File: config.mk
export PLATFORM = asap7
export DESIGN_NAME = route_boot_sequencer
export DESIGN_NICKNAME = d
export VERILOG_FILES = /design/src/rtl/route_boot_pkg.sv /design/src/rtl/route_boot_timer.sv /design/src/rtl/route_boot_sequencer.sv
export SDC_FILE = /design/constraint.sdc
export NUM_CORES = 1
export LEC_CHECK = 0
export BUFFER_PORTS_ARGS = -buffer_cell BUFx2_ASAP7_75t_R
export CAP_MARGIN = 10
export CORE_ASPECT_RATIO = 0.9
export CORE_MARGIN = 1
export CORE_UTILIZATION = 40
export CORNER = WC
export DETAILED_ROUTE_END_ITERATION = 6
export GPL_TIMING_DRIVEN = 0
export PLACE_DENSITY_LB_ADDON = 0.12
export SYNTH_ARGS = -nofsm -noshare
export SYNTH_HDL_FRONTEND = slang
export SYNTH_SLANG_ARGS = --single-unit
File: constraint.sdc
# times in ps, capacitances in fF
create_clock -name clk -period 640 [get_ports clk]
set_input_delay 128 -clock clk [delete_from_list [all_inputs] [get_ports clk]]
set_output_delay 128 -clock clk [all_outputs]
set_load 10 [all_outputs]
File: src/rtl/route_boot_pkg.sv
// Shared types and widths for the route-table boot sequencer.
package route_boot_pkg;

    localparam int unsigned ENTRY_W     = 256;
    localparam int unsigned ADDR_W      = 6;
    localparam int unsigned CNT_W       = 7;
    localparam int unsigned SW_ID_W     = 4;
    localparam int unsigned MAX_ENTRIES = 64;
    localparam int unsigned TMR_W       = 16;

    typedef enum logic [2:0] {
        ST_IDLE    = 3'd0,
        ST_RDR_RST = 3'd1,
        ST_START   = 3'd2,
        ST_WAIT    = 3'd3,
        ST_NEXT    = 3'd4,
        ST_DONE    = 3'd5
    } state_t;

    typedef struct packed {
        logic [ADDR_W-1:0]  addr;
        logic [ENTRY_W-1:0] data;
    } tbl_entry_t;

    // Entry counter increment that holds at MAX_ENTRIES.
    function automatic logic [CNT_W-1:0] sat_inc(input logic [CNT_W-1:0] c);
        return (c == CNT_W'(MAX_ENTRIES)) ? c : c + CNT_W'(1);
    endfunction

endpackage

File: src/rtl/route_boot_timer.sv
// Loadable down-counter shared by the reader reset hold and the WAIT timeout.
module route_boot_timer #(
    parameter int unsigned W = 16
) (
    input  logic         clk,
    input  logic         rst_n,
    input  logic         clear,
    input  logic         load,
    input  logic [W-1:0] load_val,
    input  logic         dec,
    output logic         expire_c
);

    logic [W-1:0] cnt_q;

    // Load wins over clear so a restart from IDLE/DONE arms immediately.
    always_ff @(posedge clk) begin
        if (!rst_n) begin
            cnt_q <= '0;
        end else if (load) begin
            cnt_q <= load_val;
        end else if (clear) begin
            cnt_q <= '0;
        end else if (dec && (cnt_q != '0)) begin
            cnt_q <= cnt_q - W'(1);
        end
    end

    assign expire_c = (cnt_q == '0);

endmodule

File: src/rtl/route_boot_sequencer.sv
// Boot controller: loads each switch's route table through the shared reader,
// with per-attempt timeout and bounded retry, and reports per-switch status.
module route_boot_sequencer
    import route_boot_pkg::*;
#(
    parameter int unsigned NUM_SWITCHES   = 4,
    parameter int unsigned TIMEOUT_CYCLES = 65535,
    parameter int unsigned MAX_RETRY      = 2,
    parameter int unsigned RST_CYCLES     = 2
) (
    input  logic                            clk,
    input  logic                            rst_n,
    input  logic                            boot_start,
    output logic                            rdr_rst_n,
    output logic                            rdr_start,
    output logic [SW_ID_W-1:0]              rdr_switch_id,
    input  logic                            rdr_done,
    input  logic                            rdr_error,
    input  logic                            rdr_entry_valid,
    input  logic [ADDR_W-1:0]               rdr_entry_addr,
    input  logic [ENTRY_W-1:0]              rdr_entry_data,
    output logic [NUM_SWITCHES-1:0]         tbl_we,
    output logic [ADDR_W-1:0]               tbl_addr,
    output logic [ENTRY_W-1:0]              tbl_data,
    output logic                            busy,
    output logic                            boot_done,
    output logic                            boot_error,
    output logic [NUM_SWITCHES-1:0]         fail_mask,
    output logic [CNT_W*NUM_SWITCHES-1:0]   entry_counts
);

    localparam int unsigned IDX_W   = (NUM_SWITCHES > 1) ? $clog2(NUM_SWITCHES) : 1;
    localparam int unsigned RETRY_W = (MAX_RETRY > 0) ? $clog2(MAX_RETRY + 1) : 1;

    state_t             state_q, state_d;
    logic [SW_ID_W-1:0] cur_id_q;
    logic [IDX_W-1:0]   cur_idx;
    logic [RETRY_W-1:0] retry_q;
    logic [CNT_W-1:0]   cnt_q [NUM_SWITCHES];
    tbl_entry_t         ent_q;

    logic               boot_go_c;
    logic               can_retry_c;
    logic               attempt_fail_c;
    logic               tmr_clear_c;
    logic               tmr_load_c;
    logic               tmr_dec_c;
    logic               tmr_expire_c;
    logic [TMR_W-1:0]   tmr_load_val_c;

    assign cur_idx     = IDX_W'(cur_id_q);
    assign boot_go_c   = boot_start && ((state_q == ST_IDLE) || (state_q == ST_DONE));
    assign can_retry_c = (retry_q < RETRY_W'(MAX_RETRY));

    route_boot_timer #(
        .W (TMR_W)
    ) u_timer (
        .clk      (clk),
        .rst_n    (rst_n),
        .clear    (tmr_clear_c),
        .load     (tmr_load_c),
        .load_val (tmr_load_val_c),
        .dec      (tmr_dec_c),
        .expire_c (tmr_expire_c)
    );

    // Next-state and timer control.
    always_comb begin
        state_d        = state_q;
        attempt_fail_c = 1'b0;
        tmr_clear_c    = 1'b0;
        tmr_load_c     = 1'b0;
        tmr_load_val_c = '0;
        tmr_dec_c      = 1'b0;
        case (state_q)
            ST_IDLE, ST_DONE: begin
                tmr_clear_c = 1'b1;
                if (boot_start) begin
                    state_d = ST_RDR_RST;
                end
            end
            ST_RDR_RST: begin
                if (tmr_expire_c) begin
                    state_d = ST_START;
                end else begin
                    tmr_dec_c = 1'b1;
                end
            end
            ST_START: begin
                tmr_load_c     = 1'b1;
                tmr_load_val_c = TMR_W'(TIMEOUT_CYCLES - 1);
                state_d        = ST_WAIT;
            end
            ST_WAIT: begin
                // Error outranks done when both arrive together.
                if (rdr_error) begin
                    attempt_fail_c = 1'b1;
                end else if (rdr_done) begin
                    state_d = ST_NEXT;
                end else if (tmr_expire_c) begin
                    attempt_fail_c = 1'b1;
                end else begin
                    tmr_dec_c = 1'b1;
                end
                if (attempt_fail_c) begin
                    state_d = can_retry_c ? ST_RDR_RST : ST_NEXT;
                end
            end
            ST_NEXT: begin
                state_d = (cur_id_q == SW_ID_W'(NUM_SWITCHES - 1)) ? ST_DONE : ST_RDR_RST;
            end
            default: begin
                state_d = ST_IDLE;
            end
        endcase
        if ((state_d == ST_RDR_RST) && (state_q != ST_RDR_RST)) begin
            tmr_load_c     = 1'b1;
            tmr_load_val_c = TMR_W'(RST_CYCLES - 1);
        end
    end

    // State, reader handshake outputs and boot status.
    always_ff @(posedge clk) begin
        if (!rst_n) begin
            state_q    <= ST_IDLE;
            cur_id_q   <= '0;
            retry_q    <= '0;
            rdr_rst_n  <= 1'b0;
            rdr_start  <= 1'b0;
            busy       <= 1'b0;
            boot_done  <= 1'b0;
            boot_error <= 1'b0;
            fail_mask  <= '0;
        end else begin
            state_q   <= state_d;
            rdr_rst_n <= (state_d == ST_START) || (state_d == ST_WAIT);
            rdr_start <= (state_d == ST_START);
            busy      <= (state_d != ST_IDLE) && (state_d != ST_DONE);
            if (boot_go_c) begin
                fail_mask  <= '0;
                boot_done  <= 1'b0;
                boot_error <= 1'b0;
                cur_id_q   <= '0;
                retry_q    <= '0;
            end
            if (attempt_fail_c) begin
                if (can_retry_c) begin
                    retry_q <= retry_q + RETRY_W'(1);
                end else begin
                    fail_mask[cur_idx] <= 1'b1;
                end
            end
            if (state_q == ST_NEXT) begin
                retry_q <= '0;
                if (state_d == ST_DONE) begin
                    boot_done  <= 1'b1;
                    boot_error <= |fail_mask;
                end else begin
                    cur_id_q <= cur_id_q + SW_ID_W'(1);
                end
            end
        end
    end

    assign rdr_switch_id = cur_id_q;

    // Entries are forwarded one cycle later to the current switch's table only.
    always_ff @(posedge clk) begin
        if (!rst_n) begin
            tbl_we <= '0;
            ent_q  <= '0;
        end else begin
            tbl_we <= '0;
            if ((state_q == ST_WAIT) && rdr_entry_valid) begin
                tbl_we     <= NUM_SWITCHES'(1) << cur_idx;
                ent_q.addr <= rdr_entry_addr;
                ent_q.data <= rdr_entry_data;
            end
        end
    end

    assign tbl_addr = ent_q.addr;
    assign tbl_data = ent_q.data;

    // Per-switch entry counters; each attempt starts its switch from zero.
    always_ff @(posedge clk) begin
        if (!rst_n) begin
            cnt_q <= '{default: '0};
        end else if (boot_go_c) begin
            cnt_q <= '{default: '0};
        end else if (state_q == ST_RDR_RST) begin
            cnt_q[cur_idx] <= '0;
        end else if ((state_q == ST_WAIT) && rdr_entry_valid) begin
            cnt_q[cur_idx] <= sat_inc(cnt_q[cur_idx]);
        end
    end

    for (genvar g = 0; g < NUM_SWITCHES; g++) begin : g_cnt
        assign entry_counts[CNT_W*g +: CNT_W] = cnt_q[g];
    end

endmodule

# After elaboration in Yosys (flattened, before gate mapping)
# Index checks and enable logic that the tools add are counted.
[op_classes] add_sub_neg=4 n_lt_le_gt_ge=5 eq_ne=13 shift=1 mux=52 bitwise=5 reduce_logical=20
[ops] cell="16-bit 2-to-1 mux" n=5
[ops] cell="28-bit 2-to-1 mux" n=2
[ops] cell="28-bit AND" n=1
[ops] cell="28-bit bitwise mux" n=1
[ops] cell="4-bit 2-to-1 mux" n=7
[ops] cell="7-bit 2-to-1 mux" n=4
[ops] cell="28-bit inverter" n=1
[ops] cell="3-bit 2-to-1 mux" n=7
[ops] cell="1-bit 2-to-1 mux" n=18
[ops] cell="16-bit zero test" n=1
[ops] cell="16-bit nonzero test" n=1
[ops] cell="16-bit by 1-bit subtractor with 16-bit output, second input constant" n=1
[ops] cell="3-bit one-hot mux with 5 select lines" n=1
[ops] cell="7-bit binary-select mux with 2-bit select" n=1
[ops] cell="7-bit demux with 2-bit select" n=1
[ops] cell="3-bit by 2-bit equality test with 1-bit output, second input constant" n=4
[ops] cell="3-bit equality test, second input constant" n=3
[ops] cell="7-bit by 1-bit adder with 7-bit output, second input constant" n=1
[ops] cell="7-bit equality test, second input constant" n=1
[ops] cell="1-bit logical AND" n=7
[ops] cell="3-bit by 1-bit equality test with 1-bit output, second input constant" n=2
[ops] cell="2-bit 2-to-1 mux" n=3
[ops] cell="3-bit nonzero test" n=2
[ops] cell="2-bit OR reduction" n=3
[ops] cell="21 further kinds" n=22
[totals] register_bits=328 in_bits=268 output_inout_bits=307 word_cells=117

# Longest topological paths before layout
# Gate-level depths: netlist of the first run.
[depth] ltp_word=11 ltp_mapped=11 mapped_depth_nobuf=7

# By module
# From an unflattened synthesis of the first run, not the netlist that was laid out.
[unflattened] cells_unflattened=1896 area_unflattened_um2=226.748
[modules_own_cells] mod="route_boot_sequencer" instances=1 cells_per_inst=1748 area_per_inst_um2=208.261 seq_area_each_um2=90.688
[modules_own_cells] mod="route_boot_timer" instances=1 cells_per_inst=148 area_per_inst_um2=18.487 seq_area_each_um2=4.666

# Worst setup path before layout of the first run
# OpenSTA, ideal clock, no wires.
[synth_path] kind="flip-flop to flip-flop" startpoint="register state_q[1]" endpoint="register u_timer.cnt_q[14]" setup_ps=26.9 arrival_ps=535.6 required_time_ps=613.1 setup_slack_ps=77.6 path_stages_with_launch=11 n_path_buf=3 synth_period_minus_slack_ps=562.4 path_cell_list="DFFHQNx1 INVx3 AND3x1 BUFx2 OA211x2 NOR3x2 OA21x2 BUFx6f NAND2x1 OA211x2 BUFx6f"
[synth_between] elab_chain_cells=8 elab_cells_between_ends=26 classes_between="eq/ne (7); mux (14); reduce/logical (5)"
[synth_lines] item="start, declared" line="route_boot_sequencer.sv:35" text="state_t state_q, state_d;"
[synth_lines] item="start signal, assigned" line="route_boot_sequencer.sv:135" text="state_q <= state_d;"
[synth_lines] item="3-bit 2-to-1 mux" line="route_boot_sequencer.sv:98" text="end else if (rdr_done) begin"
[synth_lines] item="3-bit 2-to-1 mux" line="route_boot_sequencer.sv:96" text="if (rdr_error) begin"
[synth_lines] item="3-bit 2-to-1 mux" line="route_boot_sequencer.sv:105" text="if (attempt_fail_c) begin"
[synth_lines] item="3-bit one-hot mux with 5 select lines" line="route_boot_sequencer.sv:75" text="case (state_q)"
[synth_lines] item="3-bit by 1-bit equality test with 1-bit output" line="route_boot_sequencer.sv:116" text="if ((state_d == ST_RDR_RST) && (state_q != ST_RDR_RST)) begin"
[synth_lines] item="1-bit logical AND" line="route_boot_sequencer.sv:116"
[synth_lines] item="1-bit 2-to-1 mux or 16-bit 2-to-1 mux (tied branches)" line="route_boot_sequencer.sv:116"
[synth_lines] item="3-bit nonzero test (no source line) or 16-bit 2-to-1 mux (tied branches)"
[synth_lines] item="end signal, assigned" line="route_boot_timer.sv:21" text="cnt_q <= load_val;"
[synth_lines] item="end signal, assigned" line="route_boot_timer.sv:25" text="cnt_q <= cnt_q - W'(1);"
[synth_lines] item="end, declared" line="route_boot_timer.sv:14" text="logic [W-1:0] cnt_q;"
# Several ways; a longest one is shown, not always the timed one.
# A chain may end at the register's enable or synchronous reset.

# Final worst setup path of the first run
[layout_path] startpoint="register cur_id_q[1] (netlist: rdr_switch_id[1])" endpoint="output port rdr_switch_id[1]"
[layout_rtl] item="start, declared" line="route_boot_sequencer.sv:36" text="logic [SW_ID_W-1:0] cur_id_q;"
[layout_rtl] item="start signal, assigned" line="route_boot_sequencer.sv:159" text="cur_id_q <= cur_id_q + SW_ID_W'(1);"
[layout_rtl] item="end, declared" line="route_boot_sequencer.sv:16" text="output logic [SW_ID_W-1:0] rdr_switch_id,"
# No word-level cell between the ends.

==> results.ini, run 1 <==
[status]
status = finished, final reports clean

[place]
port_buffers = 574
post_dp_cell_area_um2 = 272
hpwl_um = 5190
gp_congestion = 0.590
place_inst = 2625
pre_cts_slack_ps = -9.09

[routing]
wl_um = 6670
avgViaCountPerCell = 7.05
drtAntennaViolNets = 0
drc_errors = 0
vias = 18700
drtIter0Drc = 485
drtPass1Iterations = 4
post_drt_wl_per_cell_um = 2.51

[clock_network]
htreeDepth = 1
cts_root_buf = BUFx8
cts_tree = built
clock-sinks = 327
ctsHoldBuffers = 0
clk_latency_ps = 132
clockBufferDepth = 3
clk_pin_slew_ps = 24
cts_buffers = 20

[final_layout]
stdcell_count = 2661
drive_gt1_frac = 0.565
final_common_cell = BUFx2
design_area_um2 = 280
fin_nets = 2750
diodes = 0
syn_to_final_growth_pct = 24.5
fin_util = 0.501
fillCellCount = 3090
mostFrequentLayoutCells = 986 x BUFx2, 329 x INVx1, 327 x DFFHQNx1

[pwr]
ir_worst_vdd_v = 0.00256
p_leak_nw = 4550
power.density_mw_per_mm2 = 5350
power_mw = 1.50

[sta]
setup_viol = 0
finalCritPeriodShare = 0.961
maxSlewViolCount = 0
finalSetupTns_ps = 0
fmax_mhz = 1630
tightest_slew_ps = 125
min_period_ps = 615
finalHoldViolCount = 0
finClkSkew_ps = 13.6
fin_ws_ps = 24.7
rsz0062_at_grt = no
slew_headroom = 0.608
worst_hold_slack_ps = 66.9

[setup_path]
critPathRequiredTime_ps = 512
critPathCaptureType = output pin
cp_max_fo = 10
critPathKind = flip-flop to output pin
cp.arrival_ps = 487
critPathLaunchType = flip-flop

[global_routing]
grt_pass1_wl_um = 9640
globalRoutem4Util = 0.0459
globalRoutem2Util = 0.263
grtUsagem3 = 0.211
top_usage_layer = M2
grt_use_total = 0.116
grt.overflow.total = 0
grt_max_degree = 23
grt_pass1_vias = 17100

[logic_synthesis]
ys_async_sr_fraction = 0
ys_seq_elements = 327
ys_types = 41
synth-main-ff-cell = DFFHQNx1
synth.avg_cell_area_um2 = 0.119
seq_area_frac_synth = 0.424
yosys_warnings = 1
postSynthCellCount = 1885
syn-cell-area_um2 = 225
syn_nets = 2153

[floorplan]
rows = 83
num_io_pins = 575
initial_core_util = 0.402
core_area_um2 = 559
dieArea_um2 = 661
die_w_um = 27.0
dieHeight_um = 24.5

[min_path]
min_path_type = primary input to flip-flop

[run]
drv_cap = 0

[report_power, final]
part	switching [mW]	total [mW]	internal [mW]
combinational	0.298	0.554	0.253
sequential	0.0185	0.565	0.546
clock	0.170	0.379	0.209
[metal layers]
metal,up-vias,wire length (um)
M1,7219,-
M2,9759,2470
M3,1317,2800
M4,448,804
M5,2,599
M6,2,0
M7,-,0
[state kept, by name, summed over array words and instances (netlist names), 3 cells and up]
name,cells
rdr_switch_id,4
state_q,3
entry_counts,28
tbl_we,4
u_timer.cnt_q,16
fail_mask,4
tbl_data,256
tbl_addr,6
[cells by family (layout without fill, tap and decap cells)]
group | after synthesis | after routing | share of synthesized area
compound gates | 642 | 642 | 0.300
xor+xnor | 10 | 10 | 0.00713
buf+inv | 750 | 1360 | 0.203
simple gates | 156 | 156 | 0.0665
flops | 327 | 327 | 0.424
[Yosys cell counts, types with 6 or more instances]
cell / count / area share
AND2x2: 47 / 0.018
AND3x1: 22 / 0.0086
AND4x1: 7 / 0.0032
AO21x1: 278 / 0.11
AO221x2: 9 / 0.0064
AO22x1: 6 / 0.0035
AO32x1: 26 / 0.013
AOI21x1: 10 / 0.0052
BUFx2: 409 / 0.13
DFFHQNx1: 327 / 0.42
INVx1: 330 / 0.064
NAND2x1: 23 / 0.0089
NOR2x1: 16 / 0.0062
OA211x2: 286 / 0.15
OA21x2: 14 / 0.0064
OR3x1: 21 / 0.0082
XNOR2x2: 7 / 0.0050
[final cells by class]
| type | count | area [um2] | area share |
|---|---|---|---|
| flip-flops and latches | 327 | 95.4 | 0.341 |
| multi-input cells | 808 | 84.0 | 0.300 |
| plain buffers | 417 | 30.9 | 0.110 |
| well taps | 166 | 4.84 | 0.0173 |
| clock buffers | 32 | 8.16 | 0.0292 |
| repair buffers | 575 | 41.9 | 0.150 |
| clock inverters | 3 | 0.219 | 0.000781 |
| inverters | 333 | 14.6 | 0.0523 |
[worst max-delay path: stages (launching register included)]
cell	delay (ps)
DFFHQNx1	74
BUFx3	47
BUFx2	62
BUFx2	67
INVx2	37
BUFx2	64
[worst paths after layout]
kind	from	endpoint	slack, ps	cells after the start
worst max-delay path	rdr_switch_id[1]	rdr_switch_id[1]	25	5
worst min-delay path	boot_start	busy	67	4
worst max register to register	u_timer.cnt_q[13]	u_timer.cnt_q[5]	34	9
worst min register to register	retry_q[1]	retry_q[1]	108	2
[what timing repair did]
item,4_1_cts,5_1_grt
gates resized for setup,0,1
setup endpoints to repair,0,7
setup buffers,0,1
Note: power is estimated with default switching activity, not from simulation.
==> inputs of run 2 (changes only) <==
--- a/config.mk
+++ b/config.mk
@@ -5,8 +5,8 @@
 export SDC_FILE = /design/constraint.sdc
 export NUM_CORES = 1
 export LEC_CHECK = 0
-export BUFFER_PORTS_ARGS = -buffer_cell BUFx2_ASAP7_75t_R
-export CAP_MARGIN = 10
+export BUFFER_PORTS_ARGS = -buffer_cell BUFx4_ASAP7_75t_R
+export CAP_MARGIN = 20
 export CORE_ASPECT_RATIO = 0.9
 export CORE_MARGIN = 1
 export CORE_UTILIZATION = 40
==> results.ini, run 2 (synthesis gave the netlist of run 1 again) <==
[status]
status = finished, final reports clean

[sta]
finClkSkew_ps = 12.2  ; -1.40 ps
finalHoldViolCount = 0  ; unchanged
fmax_mhz = 1630  ; +0.57%
fin_ws_ps = 28.2  ; +3.51 ps
min_period_ps = 612  ; -3.51 ps
finalCritPeriodShare = 0.956  ; -0.00549
maxSlewViolCount = 0  ; unchanged
slew_headroom = 0.593  ; -0.0148
rsz0062_at_grt = no
tightest_slew_ps = 130  ; +4.74 ps
setup_viol = 0  ; unchanged

[global_routing]
grt_use_total = 0.118  ; +0.00154
grt_pass1_vias = 17000  ; -0.67%
grt_max_degree = 23  ; unchanged
grt.overflow.total = 0  ; unchanged
grt_pass1_wl_um = 9780  ; +1.4%

[final_layout]
final_common_cell = BUFx4
syn_to_final_growth_pct = 32.1
drive_gt1_frac = 0.565  ; about the same
design_area_um2 = 297  ; +6.1%
fin_nets = 2750  ; unchanged
stdcell_count = 2661  ; unchanged
mostFrequentLayoutCells = 574 x BUFx4, 410 x BUFx2, 330 x INVx1
diodes = 0  ; unchanged
largest_reg_flops = 256  ; unchanged

[setup_path]
cp.arrival_ps = 484  ; -4 ps
critPathLaunchType = flip-flop
crit_path_max_incr_delay_ps = 86  ; +12 ps
crit_buf_inv = 4  ; -1
critPathKind = flip-flop to output pin
crit_family = buffers and inverters
worstPathCellList = BUFx3 > BUFx2 > INVx1 > BUFx4
critPathRequiredTime_ps = 512  ; about the same
critPathCaptureType = output pin
cp_max_fo = 19  ; +9
crit_slowest_cell = BUFx2

[routing]
drtAntennaViolNets = 0  ; unchanged
vias = 19000  ; +1.2%
avgViaCountPerCell = 7.13  ; +1.2%
drtIter0Drc = 411  ; -15%
post_drt_wl_per_cell_um = 2.54  ; +1.3%
wl_m4_um = 757  ; -5.8%
drc_errors = 0  ; unchanged
wl_m3_um = 2840  ; +1.4%
wl_um = 6750  ; +1.3%
drt-m2-wl_um = 2510  ; +1.8%
drtPass1Iterations = 4  ; unchanged

[clock_network]
ctsHoldBuffers = 0  ; unchanged
clock-sinks = 327  ; unchanged
clk_pin_slew_ps = 24  ; about the same
cts_root_buf = BUFx8
clockBufferDepth = 3  ; unchanged
cts_tree = built
htreeDepth = 1  ; unchanged
cts_buffers = 21  ; +5.0%
clk_latency_ps = 130  ; -2 ps

[place]
place_inst = 2625  ; unchanged
port_buffers = 574  ; unchanged
post_dp_cell_area_um2 = 288  ; +6.2%
gp_congestion = 0.596  ; +1.1%
hpwl_um = 5260  ; +1.3%
pre_cts_slack_ps = -9.64  ; -0.551 ps

[floorplan]
core_area_um2 = 559  ; unchanged
initial_core_util = 0.402  ; unchanged
dieArea_um2 = 661  ; unchanged
dieHeight_um = 24.5  ; unchanged
rows = 83  ; unchanged
die_w_um = 27.0  ; unchanged
num_io_pins = 575  ; unchanged

[run]
drv_cap = 0  ; unchanged

[pwr]
ir_worst_vdd_v = 0.00248  ; -3.2%
p_leak_nw = 5330  ; +17%
power.density_mw_per_mm2 = 5180  ; -3.2%

[min_path]
min_path_type = primary input to flip-flop

## run 2: changes by cell type in the layout (fill, tap and decap cells not counted), sizes merged
cell and change:
BUF -1, INV +1
## run 2: area by class of cell
class,count,area (um2)
Tap cell,166,4.84
Sequential cell,327,95.4
Clock inverter,4,0.481
Fill cell,2999,262
Buffer,416,30.9
Inverter,333,14.6
Multi-Input combinational cell,808,84.0
Clock buffer,32,8.30
Timing Repair Buffer,575,58.7
## run 2: through the flow
stage                     power [mW]  hold WS [ps]  utilization  TNS, ps
after floorplan                 1.03           103            -        0
after global placement          1.16           108        0.516    -55.1
after detailed placement        1.16           108        0.516    -52.7
after CTS                       1.54          74.5        0.531        0
after global routing            1.58          76.9        0.531        0
final                           1.54          80.3        0.531        0
## run 2: tightest hold or removal path, cell delays in order
cell and delay (ps):
BUFx4 36, NOR2x1 17, OAI21x1 23, AND3x1 27
## run 2: timing repair
action | 4_1_cts | 5_1_grt
resized for setup | 0 | 0
endpoints found under the setup margin | 0 | 3
setup buffers | 0 | 1
## run 2: final timing paths
kind,start,slack [ps],depth (start not counted),end
max,rdr_switch_id[1],28,4,rdr_switch_id[1]
min,boot_start,80,4,busy
max reg2reg,state_q[1],38,10,u_timer.cnt_q[2]
min reg2reg,retry_q[1],108,2,retry_q[1]
## run 2: power breakdown
group	internal (mW)	total, mW	leakage (nW)	switching, mW
Sequential	0.546	0.565	823	0.0184
Combinational	0.281	0.583	4320	0.297
Clock	0.215	0.390	186	0.175
Total	1.04	1.54	5330	0.491
## run 2: layer usage
layer / up-vias / part of all wire / GRT usage
M4: 447 / 0.11 / 0.0423
M6: 6 / 0.0015 / 0.00168
M1: 7219 / - / -
M7: - / 0 / 0
M3: 1333 / 0.42 / 0.214
M5: 8 / 0.094 / 0.0565
M2: 9967 / 0.37 / 0.268
